This design was run with a modified .lib file in place of the original IHP SG13G2 PDK's. Gate delays, capacitances and power were changed (see the excerpt below), so these are not the results of the original IHP SG13G2. The PDK's .lef, .gds and wire RC files are unchanged.

## config.mk

```make
export PLATFORM = ihp-sg13g2
export DESIGN_NAME = sc_frog_ctrl
export DESIGN_NICKNAME = d
export VERILOG_FILES = /design/src/rtl/sc_frog_ctrl.sv
export SDC_FILE = /design/constraint.sdc
export NUM_CORES = 1
export LEC_CHECK = 0
export BUFFER_PORTS_ARGS = -buffer_cell sg13g2_buf_2
export CORE_AREA = 18 18 169 172
export CTS_BUF_LIST = sg13g2_buf_4
export DETAILED_ROUTE_END_ITERATION = 8
export DIE_AREA = 0 0 187 190
export LIB_FILES = /design/modified/sg13g2_stdcell_typ_1p20V_25C.lib
export PLACE_DENSITY = 0.83
export SLEW_MARGIN = 10
export SYNTH_ARGS = -nofsm -noshare
export SYNTH_HDL_FRONTEND = slang
export SYNTH_SLANG_ARGS = --single-unit
```

## constraint.sdc

```tcl
create_clock -name SC_FROGCTRL_CLOCK_50 -period 3.5 [get_ports SC_FROGCTRL_CLOCK_50]
set_input_delay 0.35 -clock SC_FROGCTRL_CLOCK_50 [delete_from_list [all_inputs] [get_ports SC_FROGCTRL_CLOCK_50]]
set_output_delay 0.35 -clock SC_FROGCTRL_CLOCK_50 [all_outputs]
set_load 0.05 [all_outputs]
```

## src/rtl/sc_frog_ctrl.sv

```systemverilog
// Frog game-state controller: button edge detect, frog position, lives, score, win/over FSM, LED row bytes.
// Latency: position/state update 1 clock after a press edge; row bytes follow 1 clock after that.
// Backpressure: none; buttons are debounced levels sampled every clock, collision is a level input.
// Ports: CLOCK_50/RESET_InLow (async, active-low); five button levels and collision in;
//        data0..data7 row bytes (data0 = start row, data7 = goal row), posX, posY, lives, score, state out.
module sc_frog_ctrl #(
  parameter int DATAWIDTH_BUS       = 8,
  parameter int PRESCALER_DATAWIDTH = 25,
  parameter int HOLD_CYCLES         = 25000000,
  parameter int BLINK_CYCLES        = 6250000,
  parameter int LIVES_INIT          = 3,
  parameter int START_X             = 3
) (
  input  logic                             SC_FROGCTRL_CLOCK_50,
  input  logic                             SC_FROGCTRL_RESET_InLow,
  input  logic                             SC_FROGCTRL_startButton_In,
  input  logic                             SC_FROGCTRL_upButton_In,
  input  logic                             SC_FROGCTRL_downButton_In,
  input  logic                             SC_FROGCTRL_leftButton_In,
  input  logic                             SC_FROGCTRL_rightButton_In,
  input  logic                             SC_FROGCTRL_collision_In,
  output logic [DATAWIDTH_BUS-1:0]         SC_FROGCTRL_data0_Out,
  output logic [DATAWIDTH_BUS-1:0]         SC_FROGCTRL_data1_Out,
  output logic [DATAWIDTH_BUS-1:0]         SC_FROGCTRL_data2_Out,
  output logic [DATAWIDTH_BUS-1:0]         SC_FROGCTRL_data3_Out,
  output logic [DATAWIDTH_BUS-1:0]         SC_FROGCTRL_data4_Out,
  output logic [DATAWIDTH_BUS-1:0]         SC_FROGCTRL_data5_Out,
  output logic [DATAWIDTH_BUS-1:0]         SC_FROGCTRL_data6_Out,
  output logic [DATAWIDTH_BUS-1:0]         SC_FROGCTRL_data7_Out,
  output logic [$clog2(DATAWIDTH_BUS)-1:0] SC_FROGCTRL_posX_Out,
  output logic [2:0]                       SC_FROGCTRL_posY_Out,
  output logic [2:0]                       SC_FROGCTRL_lives_Out,
  output logic [7:0]                       SC_FROGCTRL_score_Out,
  output logic [2:0]                       SC_FROGCTRL_state_Out
);

  localparam int XW = $clog2(DATAWIDTH_BUS);
  localparam int PW = PRESCALER_DATAWIDTH;
  localparam logic [XW-1:0] SPAWN_X    = XW'(START_X);
  localparam logic [XW-1:0] X_MAX      = XW'(DATAWIDTH_BUS - 1);
  localparam logic [2:0]    LIVES_LOAD = 3'(LIVES_INIT);
  localparam logic [PW-1:0] HOLD_LAST  = PW'(HOLD_CYCLES - 1);
  localparam logic [PW-1:0] BLINK_LAST = PW'(BLINK_CYCLES - 1);
  localparam logic [DATAWIDTH_BUS-1:0] ONE = {{(DATAWIDTH_BUS-1){1'b0}}, 1'b1};

  typedef enum logic [2:0] {
    ST_IDLE = 3'd0,
    ST_PLAY = 3'd1,
    ST_HIT  = 3'd2,
    ST_WIN  = 3'd3,
    ST_OVER = 3'd4
  } state_t;

  // Button vector order: [4]=start [3]=up [2]=down [1]=left [0]=right
  logic [4:0]  w_btn, w_press, r_prev;
  state_t      r_state, w_state_nxt;
  logic [XW-1:0] r_posx, w_posx_nxt;
  logic [2:0]  r_posy, w_posy_nxt;
  logic [2:0]  r_lives, w_lives_nxt;
  logic [7:0]  r_score, w_score_nxt;
  logic [PW-1:0] r_cnt, w_cnt_nxt;
  logic [PW-1:0] r_bcnt, w_bcnt_nxt;
  logic        r_blink, w_blink_nxt;
  logic        w_vis;
  logic [DATAWIDTH_BUS-1:0] w_onehot;
  logic [DATAWIDTH_BUS-1:0] w_row [0:7];
  logic [DATAWIDTH_BUS-1:0] r_data [0:7];

  assign w_btn   = {SC_FROGCTRL_startButton_In, SC_FROGCTRL_upButton_In,
                    SC_FROGCTRL_downButton_In, SC_FROGCTRL_leftButton_In,
                    SC_FROGCTRL_rightButton_In};
  assign w_press = w_btn & ~r_prev;

  always_comb begin
    w_state_nxt = r_state;
    w_posx_nxt  = r_posx;
    w_posy_nxt  = r_posy;
    w_lives_nxt = r_lives;
    w_score_nxt = r_score;
    w_cnt_nxt   = r_cnt;
    w_bcnt_nxt  = r_bcnt;
    w_blink_nxt = r_blink;
    case (r_state)
      ST_IDLE: begin
        if (w_press[4]) begin
          w_state_nxt = ST_PLAY;
          w_lives_nxt = LIVES_LOAD;
          w_posx_nxt  = SPAWN_X;
          w_posy_nxt  = 3'd0;
          w_score_nxt = 8'd0;
        end
      end
      ST_PLAY: begin
        // Collision wins over both the goal check and any same-cycle move.
        if (SC_FROGCTRL_collision_In) begin
          w_state_nxt = ST_HIT;
          w_lives_nxt = r_lives - 3'd1;
          w_cnt_nxt   = '0;
          w_bcnt_nxt  = '0;
          w_blink_nxt = 1'b0;
        end else if (r_posy == 3'd7) begin
          w_state_nxt = ST_WIN;
          w_score_nxt = r_score + 8'd1;
          w_cnt_nxt   = '0;
        end else if (w_press[3]) begin
          if (r_posy != 3'd7) w_posy_nxt = r_posy + 3'd1;
        end else if (w_press[2]) begin
          if (r_posy != 3'd0) w_posy_nxt = r_posy - 3'd1;
        end else if (w_press[1]) begin
          if (r_posx != X_MAX) w_posx_nxt = r_posx + XW'(1);
        end else if (w_press[0]) begin
          if (r_posx != '0) w_posx_nxt = r_posx - XW'(1);
        end
      end
      ST_HIT: begin
        if (r_cnt == HOLD_LAST) begin
          w_cnt_nxt = '0;
          if (r_lives == 3'd0) begin
            w_state_nxt = ST_OVER;
          end else begin
            w_state_nxt = ST_PLAY;
            w_posx_nxt  = SPAWN_X;
            w_posy_nxt  = 3'd0;
          end
        end else begin
          w_cnt_nxt = r_cnt + PW'(1);
          // r_blink tracks (r_cnt / BLINK_CYCLES) odd, i.e. frog shown on odd half-periods.
          if (r_bcnt == BLINK_LAST) begin
            w_bcnt_nxt  = '0;
            w_blink_nxt = ~r_blink;
          end else begin
            w_bcnt_nxt = r_bcnt + PW'(1);
          end
        end
      end
      ST_WIN: begin
        if (r_cnt == HOLD_LAST) begin
          w_cnt_nxt   = '0;
          w_state_nxt = ST_PLAY;
          w_posx_nxt  = SPAWN_X;
          w_posy_nxt  = 3'd0;
        end else begin
          w_cnt_nxt = r_cnt + PW'(1);
        end
      end
      ST_OVER: begin
        if (w_press[4]) begin
          w_state_nxt = ST_IDLE;
          w_posx_nxt  = SPAWN_X;
          w_posy_nxt  = 3'd0;
        end
      end
      default: w_state_nxt = ST_IDLE;
    endcase
  end

  // Row image from the current registered position; registered below, so rows lag position by one clock.
  always_comb begin
    w_vis    = (r_state == ST_HIT) ? r_blink : (r_state != ST_OVER);
    w_onehot = ONE << r_posx;
    for (int n = 0; n < 8; n++) begin
      w_row[n] = (r_posy == 3'(n) && w_vis) ? w_onehot : '0;
    end
  end

  always_ff @(posedge SC_FROGCTRL_CLOCK_50 or negedge SC_FROGCTRL_RESET_InLow) begin
    if (!SC_FROGCTRL_RESET_InLow) begin
      r_prev  <= '0;
      r_state <= ST_IDLE;
      r_posx  <= SPAWN_X;
      r_posy  <= 3'd0;
      r_lives <= LIVES_LOAD;
      r_score <= 8'd0;
      r_cnt   <= '0;
      r_bcnt  <= '0;
      r_blink <= 1'b0;
      for (int n = 0; n < 8; n++) begin
        r_data[n] <= (n == 0) ? (ONE << SPAWN_X) : '0;
      end
    end else begin
      r_prev  <= w_btn;
      r_state <= w_state_nxt;
      r_posx  <= w_posx_nxt;
      r_posy  <= w_posy_nxt;
      r_lives <= w_lives_nxt;
      r_score <= w_score_nxt;
      r_cnt   <= w_cnt_nxt;
      r_bcnt  <= w_bcnt_nxt;
      r_blink <= w_blink_nxt;
      for (int n = 0; n < 8; n++) begin
        r_data[n] <= w_row[n];
      end
    end
  end

  assign SC_FROGCTRL_data0_Out = r_data[0];
  assign SC_FROGCTRL_data1_Out = r_data[1];
  assign SC_FROGCTRL_data2_Out = r_data[2];
  assign SC_FROGCTRL_data3_Out = r_data[3];
  assign SC_FROGCTRL_data4_Out = r_data[4];
  assign SC_FROGCTRL_data5_Out = r_data[5];
  assign SC_FROGCTRL_data6_Out = r_data[6];
  assign SC_FROGCTRL_data7_Out = r_data[7];
  assign SC_FROGCTRL_posX_Out  = r_posx;
  assign SC_FROGCTRL_posY_Out  = r_posy;
  assign SC_FROGCTRL_lives_Out = r_lives;
  assign SC_FROGCTRL_score_Out = r_score;
  assign SC_FROGCTRL_state_Out = r_state;

endmodule

```

## ihp-sg13g2_excerpts/config.mk

```make
# Some lines of ihp-sg13g2/config.mk
# A value set with ?= is a default, which the design's own settings replace.
export DONT_USE_CELLS += \
sg13g2_lgcp_1 \
sg13g2_sighold \
sg13g2_slgcp_1 \
sg13g2_dfrbp_2
export CORE_MARGIN ?= 17.5
export PLACE_DENSITY ?= 0.65
export MIN_ROUTING_LAYER    ?= Metal2
export MAX_ROUTING_LAYER    ?= Metal5
```

## ihp-sg13g2_excerpts/tech.lef

```lef
# Some lines of ihp-sg13g2/lef/sg13g2_tech.lef
LAYER Metal1
  TYPE ROUTING ;
  DIRECTION HORIZONTAL ;
  PITCH 0.42 ;
  WIDTH 0.16 ;
END Metal1
LAYER Metal2
  TYPE ROUTING ;
  DIRECTION VERTICAL ;
  PITCH 0.48 ;
  WIDTH 0.20 ;
END Metal2
LAYER Metal3
  TYPE ROUTING ;
  DIRECTION HORIZONTAL ;
  PITCH 0.42 ;
  WIDTH 0.20 ;
END Metal3
LAYER Metal4
  TYPE ROUTING ;
  DIRECTION VERTICAL ;
  PITCH 0.48 ;
  WIDTH 0.20 ;
END Metal4
LAYER Metal5
  TYPE ROUTING ;
  DIRECTION HORIZONTAL ;
  PITCH 0.42 ;
  WIDTH 0.20 ;
END Metal5
# Some lines of ihp-sg13g2/lef/sg13g2_stdcell.lef
SITE CoreSite
  CLASS CORE ;
  SIZE 0.48 BY 3.78 ;
END CoreSite
```

## ihp-sg13g2_excerpts/setRC.tcl

```tcl
# Some lines of ihp-sg13g2/setRC.tcl
# kohm/um and pF/um, for estimates until the routed wires are extracted.
set_layer_rc -layer Metal2 -resistance 2.53519E-03 -capacitance 1.69121E-04
set_layer_rc -layer Metal3 -resistance 1.54329E-03 -capacitance 1.82832E-04
set_layer_rc -layer Metal4 -resistance 6.31424E-04 -capacitance 1.66454E-04
set_layer_rc -layer Metal5 -resistance 6.84051E-04 -capacitance 8.57431E-05
set_wire_rc -signal -resistance 2.07259E-03 -capacitance 1.73072E-04
set_wire_rc -clock -resistance 2.48603E-03 -capacitance 1.44812E-04
```

## ihp-sg13g2_excerpts/modified/cells.lib

```liberty
/* modified .lib (not the original values) */
/* Excerpt of the modified library that the flow read. It holds, for a selection of cell families,
   the type with the most instances after synthesis of run 1. It also covers part of the worst setup
   path after layout of run 1. Delay tables are given for some arcs of that path, cut to the rows
   and columns near its slews and loads. Where several tables fit an arc's edges, the slowest sets
   its delay; tables that set no delay on this path are left out. The other tables are samples, cut
   to their first index points. Everything else is left out. */
/* /design/modified/sg13g2_stdcell_typ_1p20V_25C.lib (modified) */
library (sg13g2_stdcell_typ_1p20V_25C) {
  delay_model : table_lookup;
  capacitive_load_unit (1,pf);
  leakage_power_unit : "1pW";
  time_unit : "1ns";
  voltage_unit : "1V";
  nom_voltage : 1.2;
  power_lut_template (POWER_7x7ds1) {
    variable_1 : input_transition_time;
    variable_2 : total_output_net_capacitance;
  }
  lu_table_template (TIMING_DELAY_7x7ds1) {
    variable_1 : input_net_transition;
    variable_2 : total_output_net_capacitance;
  }
  power_lut_template (passive_POWER_7x1ds1) {
    variable_1 : input_transition_time;
  }
  cell (sg13g2_a21oi_1) {
    area : 9.072;
    cell_leakage_power : 163.702;
    pin (Y) {
      direction : "output";
      function : "!((A1*A2)+B1)";
      timing () {
        related_pin : "A1";
        timing_sense : negative_unate;
        timing_type : combinational;
        cell_fall (TIMING_DELAY_7x7ds1) {
          index_1 ("0.0186, 0.0966, 0.174");
          index_2 ("0.001, 0.0234");
          values ( \
            "0.0335641, 0.114135", \
            "0.0583377, 0.149844", \
            "0.0738364, 0.181251" \
          );
        }
      }
    }
    pin (A1) {
      direction : "input";
      capacitance : 0.00358656;
    }
    pin (A2) {
      direction : "input";
      capacitance : 0.00362889;
    }
    pin (B1) {
      direction : "input";
      capacitance : 0.00342517;
    }
  }
  cell (sg13g2_a221oi_1) {
    area : 14.5152;
    pin (Y) {
      direction : "output";
      function : "!((A1*A2)+(B1*B2)+C1)";
      timing () {
        related_pin : "B1";
        timing_sense : negative_unate;
        timing_type : combinational;
        when : "(A1 * !A2 * B2 * !C1)";
        cell_rise (TIMING_DELAY_7x7ds1) {
          index_1 ("0.174, 0.3294");
          index_2 ("0.001, 0.0234, 0.039");
          values ( \
            "0.120348, 0.299129, 0.416854", \
            "0.144447, 0.341938, 0.462077" \
          );
        }
      }
    }
    pin (A1) {
      direction : "input";
      capacitance : 0.00353019;
    }
    pin (A2) {
      direction : "input";
      capacitance : 0.00357294;
    }
    pin (B1) {
      direction : "input";
      capacitance : 0.00348019;
    }
    pin (B2) {
      direction : "input";
      capacitance : 0.0035945;
    }
    pin (C1) {
      direction : "input";
      capacitance : 0.00339852;
    }
  }
  cell (sg13g2_and2_1) {
    area : 9.072;
    cell_leakage_power : 189.902;
    pin (X) {
      direction : "output";
      function : "(A*B)";
      timing () {
        related_pin : "A";
        timing_sense : positive_unate;
        timing_type : combinational;
        cell_rise (TIMING_DELAY_7x7ds1) {
          index_1 ("0.0186, 0.0966");
          index_2 ("0.001, 0.0234");
          values ( \
            "0.0411044, 0.0837508", \
            "0.0610621, 0.104312" \
          );
        }
      }
    }
    pin (A) {
      direction : "input";
      capacitance : 0.00236458;
    }
    pin (B) {
      direction : "input";
      capacitance : 0.00235859;
    }
  }
  cell (sg13g2_buf_1) {
    area : 7.2576;
    cell_leakage_power : 226.15;
    pin (X) {
      direction : "output";
      function : "A";
      timing () {
        related_pin : "A";
        timing_sense : positive_unate;
        timing_type : combinational;
        cell_rise (TIMING_DELAY_7x7ds1) {
          index_1 ("0.0186, 0.0966");
          index_2 ("0.001, 0.0234");
          values ( \
            "0.0313116, 0.0726485", \
            "0.0522738, 0.0940136" \
          );
        }
      }
    }
    pin (A) {
      direction : "input";
      capacitance : 0.00226339;
    }
  }
  cell (sg13g2_dfrbpq_1) {
    area : 48.9888;
    cell_leakage_power : 847.457;
    pin (Q) {
      direction : "output";
      function : "IQ";
      timing () {
        related_pin : "CLK";
        timing_sense : non_unate;
        timing_type : rising_edge;
        cell_rise (TIMING_DELAY_7x7ds1) {
          index_1 ("0.0186, 0.0966, 0.174");
          index_2 ("0.0234, 0.039");
          values ( \
            "0.257005, 0.307252", \
            "0.301254, 0.351635", \
            "0.33089, 0.381258" \
          );
        }
      }
    }
    pin (CLK) {
      direction : "input";
      capacitance : 0.0034898;
      internal_power () {
        rise_power (passive_POWER_7x1ds1) {
          index_1 ("0.0186, 0.0966, 0.174");
          values ( \
            "0.0143608, 0.0138587, 0.013893" \
          );
        }
      }
    }
    pin (D) {
      direction : "input";
      capacitance : 0.00178872;
    }
    pin (RESET_B) {
      direction : "input";
      capacitance : 0.00640919;
    }
    ff (IQ,IQN) {
      clear : "RESET_B'";
      clocked_on : "CLK";
      next_state : "D";
    }
  }
  cell (sg13g2_inv_1) {
    area : 5.4432;
    cell_leakage_power : 81.9042;
    pin (Y) {
      direction : "output";
      function : "!(A)";
      timing () {
        related_pin : "A";
        timing_sense : negative_unate;
        timing_type : combinational;
        cell_rise (TIMING_DELAY_7x7ds1) {
          index_1 ("0.0186, 0.0966, 0.174");
          index_2 ("0.001, 0.0234");
          values ( \
            "0.013984, 0.0577299", \
            "0.0270867, 0.0866177", \
            "0.0336323, 0.1095" \
          );
        }
      }
    }
    pin (A) {
      direction : "input";
      capacitance : 0.00260938;
    }
  }
  cell (sg13g2_mux2_1) {
    area : 18.144;
    cell_leakage_power : 295.607;
    pin (X) {
      direction : "output";
      function : "(!S*A0)+(S*A1)";
      timing () {
        related_pin : "A0";
        timing_sense : positive_unate;
        timing_type : combinational;
        cell_rise (TIMING_DELAY_7x7ds1) {
          index_1 ("0.0186, 0.0966, 0.174");
          index_2 ("0.001, 0.0234");
          values ( \
            "0.0769849, 0.1458", \
            "0.111591, 0.18073", \
            "0.13514, 0.20515" \
          );
        }
      }
    }
    pin (A0) {
      direction : "input";
      capacitance : 0.00311422;
    }
    pin (A1) {
      direction : "input";
      capacitance : 0.00323076;
    }
    pin (S) {
      direction : "input";
      capacitance : 0.00565635;
    }
  }
  cell (sg13g2_nand2_1) {
    area : 7.2576;
    cell_leakage_power : 110.494;
    pin (Y) {
      direction : "output";
      function : "!(A*B)";
    }
    pin (A) {
      direction : "input";
      capacitance : 0.0026262;
    }
    pin (B) {
      direction : "input";
      capacitance : 0.00271009;
    }
  }
  cell (sg13g2_nand4_1) {
    area : 10.8864;
    pin (Y) {
      direction : "output";
      function : "!(A*B*C*D)";
      timing () {
        related_pin : "B";
        timing_sense : negative_unate;
        timing_type : combinational;
        cell_fall (TIMING_DELAY_7x7ds1) {
          index_1 ("0.0966, 0.174, 0.3294");
          index_2 ("0.001, 0.0234, 0.039, 0.0648");
          values ( \
            "0.0941914, 0.272788, 0.392034, 0.58907", \
            "0.11207, 0.302247, 0.42237, 0.619251", \
            "0.137903, 0.355823, 0.48096, 0.680118" \
          );
        }
      }
    }
    pin (A) {
      direction : "input";
      capacitance : 0.00261264;
    }
    pin (B) {
      direction : "input";
      capacitance : 0.00273941;
    }
    pin (C) {
      direction : "input";
      capacitance : 0.00275645;
    }
    pin (D) {
      direction : "input";
      capacitance : 0.0027294;
    }
  }
  cell (sg13g2_nor2_1) {
    area : 7.2576;
    cell_leakage_power : 155.896;
    pin (Y) {
      direction : "output";
      function : "!(A+B)";
      timing () {
        related_pin : "A";
        timing_sense : negative_unate;
        timing_type : combinational;
        cell_rise (TIMING_DELAY_7x7ds1) {
          index_1 ("0.0186, 0.0966, 0.174");
          index_2 ("0.001, 0.0234");
          values ( \
            "0.0281051, 0.115854", \
            "0.0439591, 0.136707", \
            "0.0525736, 0.154901" \
          );
        }
      }
      internal_power () {
        related_pin : "B";
        rise_power (POWER_7x7ds1) {
          index_1 ("0.0186, 0.0966");
          index_2 ("0.001, 0.0234");
          values ( \
            "0.00324202, 0.0038484", \
            "0.00312094, 0.00348078" \
          );
        }
      }
    }
    pin (A) {
      direction : "input";
      capacitance : 0.00377044;
    }
    pin (B) {
      direction : "input";
      capacitance : 0.00361963;
    }
  }
  cell (sg13g2_o21ai_1) {
    area : 9.072;
    cell_leakage_power : 182.362;
    pin (Y) {
      direction : "output";
      function : "!((A1+A2)*B1)";
      timing () {
        related_pin : "A2";
        timing_sense : negative_unate;
        timing_type : combinational;
        cell_rise (TIMING_DELAY_7x7ds1) {
          index_1 ("0.3294, 0.6408");
          index_2 ("0.001, 0.0234");
          values ( \
            "0.161841, 0.411246", \
            "0.213272, 0.532101" \
          );
        }
      }
      internal_power () {
        related_pin : "B1";
        rise_power (POWER_7x7ds1) {
          index_1 ("0.0186, 0.0966");
          index_2 ("0.001, 0.0234, 0.039");
          values ( \
            "0.00315884, 0.00411675, 0.00410253", \
            "0.00287277, 0.00367651, 0.00374919" \
          );
        }
      }
    }
    pin (A1) {
      direction : "input";
      capacitance : 0.00448416;
    }
    pin (A2) {
      direction : "input";
      capacitance : 0.004443;
    }
    pin (B1) {
      direction : "input";
      capacitance : 0.00426881;
    }
  }
  cell (sg13g2_or3_1) {
    area : 12.7008;
    cell_leakage_power : 186.542;
    pin (X) {
      direction : "output";
      function : "(A+B+C)";
      timing () {
        related_pin : "A";
        timing_sense : positive_unate;
        timing_type : combinational;
        cell_rise (TIMING_DELAY_7x7ds1) {
          index_1 ("0.0186, 0.0966");
          index_2 ("0.001, 0.0234, 0.039");
          values ( \
            "0.0451895, 0.0925379, 0.123135", \
            "0.0738094, 0.121434, 0.152003" \
          );
        }
      }
    }
    pin (A) {
      direction : "input";
      capacitance : 0.00290554;
    }
    pin (B) {
      direction : "input";
      capacitance : 0.00283095;
    }
    pin (C) {
      direction : "input";
      capacitance : 0.00269145;
    }
  }
  cell (sg13g2_xor2_1) {
    area : 14.5152;
    cell_leakage_power : 347.456;
    pin (X) {
      direction : "output";
      function : "(A^B)";
      timing () {
        related_pin : "A";
        timing_sense : non_unate;
        timing_type : combinational;
        cell_rise (TIMING_DELAY_7x7ds1) {
          index_1 ("0.0186, 0.0966");
          index_2 ("0.001, 0.0234");
          values ( \
            "0.0352357, 0.1144", \
            "0.0524038, 0.13426" \
          );
        }
      }
    }
    pin (A) {
      direction : "input";
      capacitance : 0.00545801;
    }
    pin (B) {
      direction : "input";
      capacitance : 0.00487883;
    }
  }
}
```

# results with the modified .lib
Use of the excerpt's cells after synthesis of run 1
instances and area
  cell type         number  total area (sq um)
  dfrbpq_1          140     6858.4
  nor2_1            122     885.4
  buf_1             47      341.1
  o21ai_1           43      390.1
  nand2_1           38      275.8
  inv_1             31      168.7
  and2_1            25      226.8
  nand4_1           22      239.5
  a21oi_1           19      172.4
  mux2_1            15      272.2
  or3_1             14      177.8
  xor2_1            12      174.2
  a221oi_1          8       116.1
  other types (24)  168     1970.1
  all cells         704     12268.6

Worst setup path after layout of run 1, arc by arc
Loads are pin plus wire capacitance. Wire resistance can move a delay away from a plain table lookup.

launch
  path kind = register to register
  launch clock arrival = 0.2313 ns

arc by arc
  cell type  timing arc  edges         input wire delay (ns)  slew at the input (ns)  load (pF)  cell delay (ns)
  dfrbpq_1   CLK to Q    rise to rise  0.0000                 0.0272                  0.0358     0.3015
  nand3_1    A to Y      rise to fall  0.0006                 0.1744                  0.0263     0.2619
  a221oi_1   B1 to Y     fall to rise  0.0006                 0.2360                  0.0250     0.3282
  nand4_1    B to Y      rise to fall  0.0004                 0.3100                  0.0327     0.4228
  o21ai_1    A2 to Y     fall to rise  0.0005                 0.3825                  0.0047     0.2138
  a21oi_1    A1 to Y     rise to fall  0.0000                 0.1576                  0.0034     0.0816

end of the path
  arrival time = 1.8431 ns
  required time = 3.5814 ns
  path slack = 1.7383 ns

# results with the modified .lib
==> metrics, run 1 <==
Yosys reg bits 140; Final Wtd Congestion 0.457; top-level I/O count 92; area leader, netlist dfrbpq_1; number of setup buffers added after CTS 0; pin slew with the least headroom to its limit 0.549 ns; Switch Pwr roughly 0.0012 W; nets@finish between 800 and 900; worst setup path startpoint SC_FROGCTRL_posY_Out[1]; share of layout cells above drive strength 1 between 20% and 30%; largest net degree at the start of global routing 17; post-DP HPWL around 17000 um; Avg WL per Cell between 20 and 30 um; post-route ant nets 0; # clock sinks 140; XOR/XNOR Fraction of Synth Area about 1.5%; failing checks max-fanout violations; clk root buf buf_4; cell family with most CP delay simple AND/OR/NAND/NOR gates; Rows 40; Fill cells 1131; Worst Skew 0.0105 ns; Reg clk slew, reported paths about 0.030 ns; detailed-route wire length roughly 24000 um; placed cell area 12900 um2; Fin Setup TNS 0 ns; switch share between 20% and 30%; initial core utilization a little over half; P_leak 976 nW; DRC violations left 0; final hold viol count 0; max-fanout violation count 1; CTS buffer count 49; nature of the critical path startpoint register; status finished, violations left; Primary FF master, synth dfrbpq_1; register area share after synthesis a little under three fifths; Metal3 wire length around 10000 um; mux cell area share after synthesis about 2.2%; cell area after synthesis ~12000 um2; HP Start SC_FROGCTRL_rightButton_In; max cap viols 0; simple-gate share of the synthesized area approximately a quarter; RSZ-0062 raised after global routing no; routed length on Metal4 just under 800 um; P_int approximately 0.0042 W; multi-input combinational cell area around 4700 um2; GRT overflow 0; post-layout instance area approximately 14000 um2; worst hold path class input pin to register; Pins Over Slew Limit 0; Ant. Diodes 0; CP arrival between 1.5 and 2 ns; worst rel slew slack 78.1%; vias in the first global route 5417; initial antenna violation count 0; GR Util All Layers 8.83%; first-pass GRT wire length ~37000 um; Vias/cell 6.65; Comb pwr share between 10% and 20%; register area around 6900 um2; CTS tree built; worst path bufs/invs 0; Clk Latency, worst-skew pair approximately 0.23 ns; post-cts gate resize count 0; final period utilization approximately half; Clk pwr share between 20% and 30%; CP peak stage delay between 0.4 and 0.5 ns; critical path capture point type register; compound-cell area share of the yosys netlist between 8 and 9%; Mapped Nets 712; routed vias around 5600; largest family of logic cells by synthesized area simple AND/OR/NAND/NOR gates; Flop pwr share 61.4%; die area approximately 36000 um2; setup violators final 0; post-synth top area share around 56%; Die Y approximately 190 um; Syn-to-layout area delta 12.1%; max frequency about 570 MHz; PwrDens between 300 and 400 nW/um2; worst vdd ir approximately 2.3 mV; CTS Hold Buffers Added 0; Final min period around 1.8 ns; Metal2 wire length between 10000 and 15000 um; H-tree Lvls 5; WS Path Type register to register; Post-Synthesis Cells 704; first drt pass iteration count 4; core area 22800 um2; Port Buffer Count between 90 and 100; Synth warnings 1; number of distinct library cells after synthesis 37; Max clock buf depth 3; CP cell instances nand3_1 -> a221oi_1 -> nand4_1 -> o21ai_1 -> a21oi_1; synth top area cells dfrbpq_1 (56%), nor2_1 (7.2%), o21ai_1 (3.2%), buf_1 (2.8%), nand3_1 (2.7%); Tapcells 0; Die Wd between 150 and 200 um; highest-delay cell along the critical path nand4_1; worst-path fanout max 8; Mapped Avg Cell Area roughly 17 um2; first-iteration detailed-routing DRC count around 470; CP required 3.58 ns; RR Startpoint SC_FROGCTRL_posY_Out[1]
-- synthesized netlist by cell type (3+ instances only) --
| library cell | number |
|---|---|
| nand3b_1 | 10 |
| nor4_1 | 8 |
| a21o_1 | 5 |
| buf_4 | 7 |
| dfrbpq_1 | 140 |
| a21oi_2 | 11 |
| or4_1 | 11 |
| nor4_2 | 4 |
| buf_2 | 6 |
| a21oi_1 | 19 |
| nand2_1 | 38 |
| or3_1 | 14 |
| a221oi_1 | 8 |
| nor2b_1 | 5 |
| nor3_1 | 14 |
| inv_1 | 31 |
| or2_1 | 3 |
| nand3_1 | 36 |
| nand4_1 | 22 |
| and4_1 | 11 |
| and2_1 | 25 |
| nand2b_1 | 16 |
| buf_1 | 47 |
| o21ai_1 | 43 |
| a22oi_1 | 10 |
| mux2_1 | 15 |
| nor2_1 | 122 |
| xor2_1 | 12 |
-- metal layers --
layer	global-route usage, %	up-vias	part of all wire, %
Metal2	23.2	2661	54
Metal5	0	-	0.063
Metal4	0.0615	2	3.2
Metal1	-	2779	-
Metal3	13.0	146	43
-- registers in the layout, summed over array words and instances (netlist names) --
| register | cells |
|---|---|
| SC_FROGCTRL_data0_Out | 8 |
| SC_FROGCTRL_data1_Out | 8 |
| SC_FROGCTRL_data2_Out | 8 |
| SC_FROGCTRL_data3_Out | 8 |
| SC_FROGCTRL_data4_Out | 8 |
| SC_FROGCTRL_data5_Out | 8 |
| SC_FROGCTRL_data6_Out | 8 |
| SC_FROGCTRL_data7_Out | 8 |
| SC_FROGCTRL_lives_Out | 3 |
| SC_FROGCTRL_posX_Out | 3 |
| SC_FROGCTRL_posY_Out | 3 |
| SC_FROGCTRL_score_Out | 8 |
| SC_FROGCTRL_state_Out | 3 |
| r_bcnt | 25 |
| r_blink | 1 |
| r_cnt | 25 |
| r_prev | 5 |
-- cell type report --
| type | instances | area share [%] |
|---|---|---|
| clock buffer | 61 | 6.44 |
| sequential | 140 | 49.9 |
| multi-input combinational | 471 | 34.0 |
| inverter | 31 | 1.23 |
| timing repair buffer | 137 | 8.43 |
-- stage by stage --
step	utilization, %	total power [W]	setup slack, ns	std cells	hold slack [ns]
after floorplan	-	0.00408	2.15	704	0.288
after global placement	56.4	0.00424	1.89	779	0.309
after detailed placement	56.4	0.00428	1.76	779	0.311
after CTS	60.3	0.00549	1.73	840	0.179
after global routing	60.3	0.00565	1.50	840	0.162
final	60.3	0.00548	1.74	840	0.192
-- cells by family (layout without fill, tap and decap cells) --
logic type | Yosys count | in the layout
compound gates | 97 | 97
xor+xnor | 13 | 13
buf+inv | 93 | 229
flops | 140 | 140
mux | 15 | 15
simple gates | 346 | 346
-- placed cells by master, fill, tap and decap left out, types with 2 or more instances in the layout --
cell type / Yosys / layout
nor2_1: 122 / 122
buf_2: 6 / 91
a21oi_1: 19 / 19
inv_1: 31 / 31
and4_1: 11 / 11
nand4_1: 22 / 22
buf_4: 7 / 61
buf_1: 47 / 46
xor2_1: 12 / 12
or4_1: 11 / 11
nand3b_1: 10 / 10
o21ai_1: 43 / 43
nor3_1: 14 / 14
nor4_2: 4 / 4
a22oi_1: 10 / 10
nor2_2: 2 / 2
a221oi_1: 8 / 8
nor4_1: 8 / 8
a21oi_2: 11 / 11
a21o_1: 5 / 5
or2_1: 3 / 3
and3_1: 2 / 2
dfrbpq_1: 140 / 140
nand2b_1: 16 / 16
mux2_1: 15 / 15
nor2b_1: 5 / 5
nand2_1: 38 / 38
nand3_1: 36 / 36
and2_1: 25 / 25
or3_1: 14 / 14
-- worst paths after layout --
path / depth (start not counted) / slack, ns / end
setup / recovery: 5 / 1.74 / r_cnt[19]
hold / removal: 1 / 0.19 / r_prev[0]
setup reg to reg: 5 / 1.74 / r_cnt[19]
hold reg to reg: 2 / 0.33 / r_cnt[16]
max in group asynchronous: 4 / 2.60 / SC_FROGCTRL_data0_Out[3]
min in group asynchronous: 1 / 0.35 / r_bcnt[0]
-- power groups by stage --
stage / clock [W] / combinational [W] / sequential [W]
2_1_floorplan: 0 / 0.000610 / 0.00347
3_3_place_gp: 0 / 0.000873 / 0.00336
3_5_place_dp: 0 / 0.000896 / 0.00338
4_1_cts: 0.00122 / 0.000905 / 0.00336
5_1_grt: 0.00130 / 0.000971 / 0.00338
6_report: 0.00121 / 0.000907 / 0.00336
Note: power is estimated with default switching activity, not from simulation.
==> run 2: changes to the inputs <==
- clock period: 3.5 -> 1.7 ns (I/O delays scaled with it)
# results with the modified .lib
==> run 2 against run 1 <==
Effect of this change: critical path depth increased by 1; the flow still finishes with violations (max-fanout violations); critical endpoint is now r_cnt[21]; largest power group unchanged; setup slack got worse by 1.5 ns; clock power increased by 100%.
==> metrics, run 2 (synthesized netlist as in run 1, its figures left out) <==
WS Path Type register to register; setup violators final 0; most frequent cells in the layout dfrbpq_1 (140), nor2_1 (122), buf_2 (95), buf_4 (61), buf_1 (49); clk root buf buf_4; final period utilization between 80% and 90%; Tapcells 0; Port Buffer Count 91; Reg clk slew, reported paths approximately 0.030 ns; Clk Latency, worst-skew pair between 0.2 and 0.25 ns; Min Hold Slack 0.0373 ns; nets@finish ~850; Final Util 60.9%; P_leak between 900 and 1000 nW; Avg WL per Cell 27.4 um; die area around 36000 um2; Fin Setup TNS 0 ns; critical path capture point type register; core area roughly 23000 um2; number of setup buffers added after CTS 0; largest net degree at the start of global routing 17; Worst Skew around 0.012 ns; CP peak stage delay between 0.3 and 0.4 ns; worst rel slew slack a little over four fifths; post-route ant nets 0; worst hold path class input pin to register; GR Util All Layers under 10%; CTS buffer count between 40 and 50; slack of the critical path 0.244 ns; Final min period between 1 and 1.5 ns; top-level I/O count 92; CTS tree built; PwrDens between 800 and 900 nW/um2; worst vdd ir about 12 mV; first-iteration detailed-routing DRC count between 400 and 500; Final Wtd Congestion around 0.46; worst path bufs/invs 1; final hold viol count 0; cell family with most CP delay simple AND/OR/NAND/NOR gates; CP required 1.77 ns; Pins Over Slew Limit 0; most common cell after layout, fill and taps aside dfrbpq_1; post-DP HPWL 17200 um; Die Y between 150 and 200 um; Syn-to-layout area delta 13.1%; share of layout cells above drive strength 1 20.8%; routed vias about 5700; r2r setup slk around 0.24 ns; initial core utilization around 54%; failing checks max-fanout violations; Rows 40; # clock sinks 140; max cap viols 0; worst-path fanout max 8; Vias/cell 6.68; pin slew with the least headroom to its limit around 0.4 ns; Max clock buf depth 3; vias in the first global route 5592; RSZ-0062 raised after global routing no; first-pass GRT wire length approximately 37000 um; CP arrival ~1.5 ns; Fill cells 1125; initial antenna violation count 0; first drt pass iteration count 4; Ant. Diodes 0; GRT overflow 0; Largest regs r_bcnt x25, r_cnt x25; Place WS approximately 0.26 ns; max-fanout violation count 1; highest-delay cell along the critical path nand4_1; max frequency between 600 and 700 MHz; DRC violations left 0; Die Wd roughly 190 um; nature of the critical path startpoint register; detailed-route wire length roughly 23000 um; status finished, violations left; CP cell instances nand3_1 -> a221oi_1 -> nand4_1 -> buf_1 -> or3_1 -> a21oi_1; H-tree Lvls 5; post-cts gate resize count 0
==> run 2: cell types whose count changed in the layout (fill, tap and decap cells not counted) <==
cell           before  now
buf_1              46   49
buf_2              91   95
dlygate4sd3_1       0    4
==> run 2: worst reg2reg max path: stages, from the launching register on <==
cell and delay [ns]:
dfrbpq_1 0.30, nand3_1 0.17, a221oi_1 0.26, nand4_1 0.31, buf_1 0.11, or3_1 0.10, a21oi_1 0.06
==> run 2: path summary, 6_finish.rpt <==
kind                                             to  cells past startpoint                      start
setup reg to reg                          r_cnt[21]                      6    SC_FROGCTRL_posY_Out[1]
hold reg to reg                            r_cnt[5]                      2                   r_cnt[5]
hold / removal                            r_prev[2]                      1  SC_FROGCTRL_downButton_In
min in group asynchronous                r_bcnt[12]                      1    SC_FROGCTRL_RESET_InLow
max in group asynchronous  SC_FROGCTRL_data6_Out[7]                      4    SC_FROGCTRL_RESET_InLow
setup / recovery                          r_cnt[21]                      6    SC_FROGCTRL_posY_Out[1]
==> run 2: power by group <==
part | total [W] | internal [W] | switching [W]
combinational | 0.00187 | 0.000635 | 0.00124
sequential | 0.00692 | 0.00662 | 0.000296
clock | 0.00247 | 0.00149 | 0.000974
==> run 2: what timing repair did <==
item,4_1_cts,5_1_grt
endpoints found under the hold margin,0,4
endpoints found under the setup margin,0,0
hold buffers,0,4
==> run 2: cell type report <==
type,instances,area [um2],area share (%)
Clock buffer,61,885,6.38
Inverter,31,169,1.22
Multi-Input combinational cell,471,4680,33.7
Sequential cell,140,6860,49.4
Timing Repair Buffer,148,1280,9.25
==> run 2: per-stage QoR <==
stage / total power [W] / instances / area, um2
after floorplan: 0.00839 / 704 / 12300
after global placement: 0.00873 / 786 / 12900
after detailed placement: 0.00881 / 786 / 12900
after CTS: 0.0113 / 847 / 13800
after global routing: 0.0116 / 851 / 13900
final: 0.0113 / 851 / 13900
==> run 2: metal layers <==
metal	GRT usage [%]	vias to the layer above	routed length, um
Metal1	-	2801	-
Metal2	22.9	2681	12200
Metal3	12.9	199	10100
Metal4	0.123	3	1020
Metal5	0	-	19
==> run 3: changes to the inputs <==
- CORE_AREA: 18 18 169 172 -> 18 18 186 156
- DIE_AREA: 0 0 187 190 -> 0 0 204 174
- SLEW_MARGIN: 10 -> 20
# results with the modified .lib
==> run 3 against run 2 <==
Effect of this change: clock-buffer cell count unchanged; critical path type unchanged; global-route usage increased by 0.84 points; the run still ends with max-fanout violations unresolved; setup slack got worse by 0.12 ns; clock power about the same; largest cell class unchanged; die area about the same; clock skew decreased by 0.0052 ns; non-clock buffer count increased by 10; sequential power about the same; final cell count increased by 1.2%; cell area increased by 0.67%.
==> metrics, run 3 (synthesized netlist as in run 1, its figures left out) <==
CP arrival 1.66 ns; Pins Over Slew Limit 0; slack of the critical path 0.125 ns; initial core utilization about 54%; Min Hold Slack between 0.1 and 0.15 ns; die area 35500 um2; detailed-route wire length ~26000 um; post-route ant nets 0; most frequent cells in the layout dfrbpq_1 (140), nor2_1 (122), buf_2 (93), buf_4 (63), buf_1 (58); CP peak stage delay 0.33 ns; worst vdd ir around 9.3 mV; Port Buffer Count 91; vias in the first global route ~5700; GR Util All Layers a little under a tenth; cell family with most CP delay simple AND/OR/NAND/NOR gates; Reg clk slew, reported paths 0.03 ns; CP required around 1.8 ns; routed vias slightly below 6000; GRT Metal2 Usage ~26%; WS Path Type register to register; crit-path most repeated cell nand4_1; Final Wtd Congestion about 0.52; Ant. Diodes 0; nature of the critical path startpoint register; Top Usage Layer GRT Metal2; CTS buffer count 49; grt Metal3 use 13.7%; worst-path fanout max 8; Max clock buf depth 3; GRT overflow 0; final period utilization about 93%; Vias/cell between 6 and 7; Worst Skew ~0.0071 ns; RSZ-0062 raised after global routing no; Avg WL per Cell between 20 and 30 um; CTS tree built; post-cts gate resize count 0; # clock sinks 140; share of layout cells above drive strength 1 20.6%; max cap viols 0; largest net degree at the start of global routing 17; Place WS 0.188 ns; Clk Latency, worst-skew pair around 0.24 ns; max frequency roughly 640 MHz; Syn-to-layout area delta 13.8%; Die Wd 204 um; P_leak 974 nW; critical path capture point type register; nets@finish 859; worst rel slew slack between 70% and 80%; max-fanout violation count 1; first-pass GRT wire length approximately 40000 um; Fill cells ~1100; core area between 20000 and 25000 um2; DP Cell Count between 700 and 800; final hold viol count 0; PwrDens roughly 810 nW/um2; Die Y 174 um; setup violators final 0; Rows 36; initial antenna violation count 0; post-DP HPWL roughly 18000 um; DRC violations left 0; H-tree Lvls 5; Fin Setup TNS 0 ns; routing usage on Metal4 less than 1%; first drt pass iteration count 4; Tapcells 0; CP cell instances nand4_1 -> nor3_2 -> nand4_1 -> o21ai_1 -> a21oi_1; highest-delay cell along the critical path nand4_1; r2r setup slk ~0.13 ns; failing checks max-fanout violations; most common cell after layout, fill and taps aside dfrbpq_1; worst path bufs/invs 0; Layout Cells excl Fill approximately 860; top-level I/O count slightly above 90; worst hold path class input pin to register; status finished, violations left; pin slew with the least headroom to its limit slightly below 0.6 ns; Largest regs r_bcnt x25, r_cnt x25; clk root buf buf_4; Final min period 1.57 ns; first-iteration detailed-routing DRC count 404
-- run 3: changes by cell type in the layout (fill, tap and decap cells not counted) --
cell | before | now
buf_1 | 49 | 58
buf_4 | 61 | 63
dlygate4sd3_1 | 4 | 5
buf_2 | 95 | 93
-- run 3: metrics by stage --
stage	total power [W]	utilization, %	area, um2
after detailed placement	0.00887	57.0	13000
after floorplan	0.00839	-	12300
after CTS	0.0114	61.0	13900
final	0.0114	61.3	14000
after global routing	0.0117	61.3	14000
after global placement	0.00878	57.0	13000
-- run 3: final timing paths --
| check | start | to | depth (start not counted) |
|---|---|---|---|
| min reg2reg | r_cnt[5] | r_cnt[5] | 2 |
| min in group asynchronous | SC_FROGCTRL_RESET_InLow | r_bcnt[12] | 1 |
| max in group asynchronous | SC_FROGCTRL_RESET_InLow | SC_FROGCTRL_data5_Out[5] | 5 |
| min | SC_FROGCTRL_collision_In | SC_FROGCTRL_state_Out[0] | 2 |
| max | r_cnt[0] | r_cnt[19] | 5 |
| max reg2reg | r_cnt[0] | r_cnt[19] | 5 |
-- run 3: where the power goes --
part,total (W),internal (W),switching [W]
clock,0.00250,0.00149,0.00101
combinational,0.00196,0.000654,0.00130
sequential,0.00692,0.00662,0.000296
-- run 3: timing repair --
item                      CTS  global route
setup buffers               0             0
hold buffers                2             3
hold endpoints to repair    2             3
-- run 3: layer usage --
layer	wire, um	part of all wire, %
Metal3	10600	41
Metal5	50	0.20
Metal2	13400	52
Metal4	1580	6.1
-- run 3: area by class of cell --
type | count | area [um2] | share of cell area (%)
sequential | 140 | 6860 | 49.1
timing repair buffer | 158 | 1380 | 9.85
clock buffer | 61 | 885 | 6.34
inverter | 31 | 169 | 1.21
multi-input combinational | 471 | 4680 | 33.5
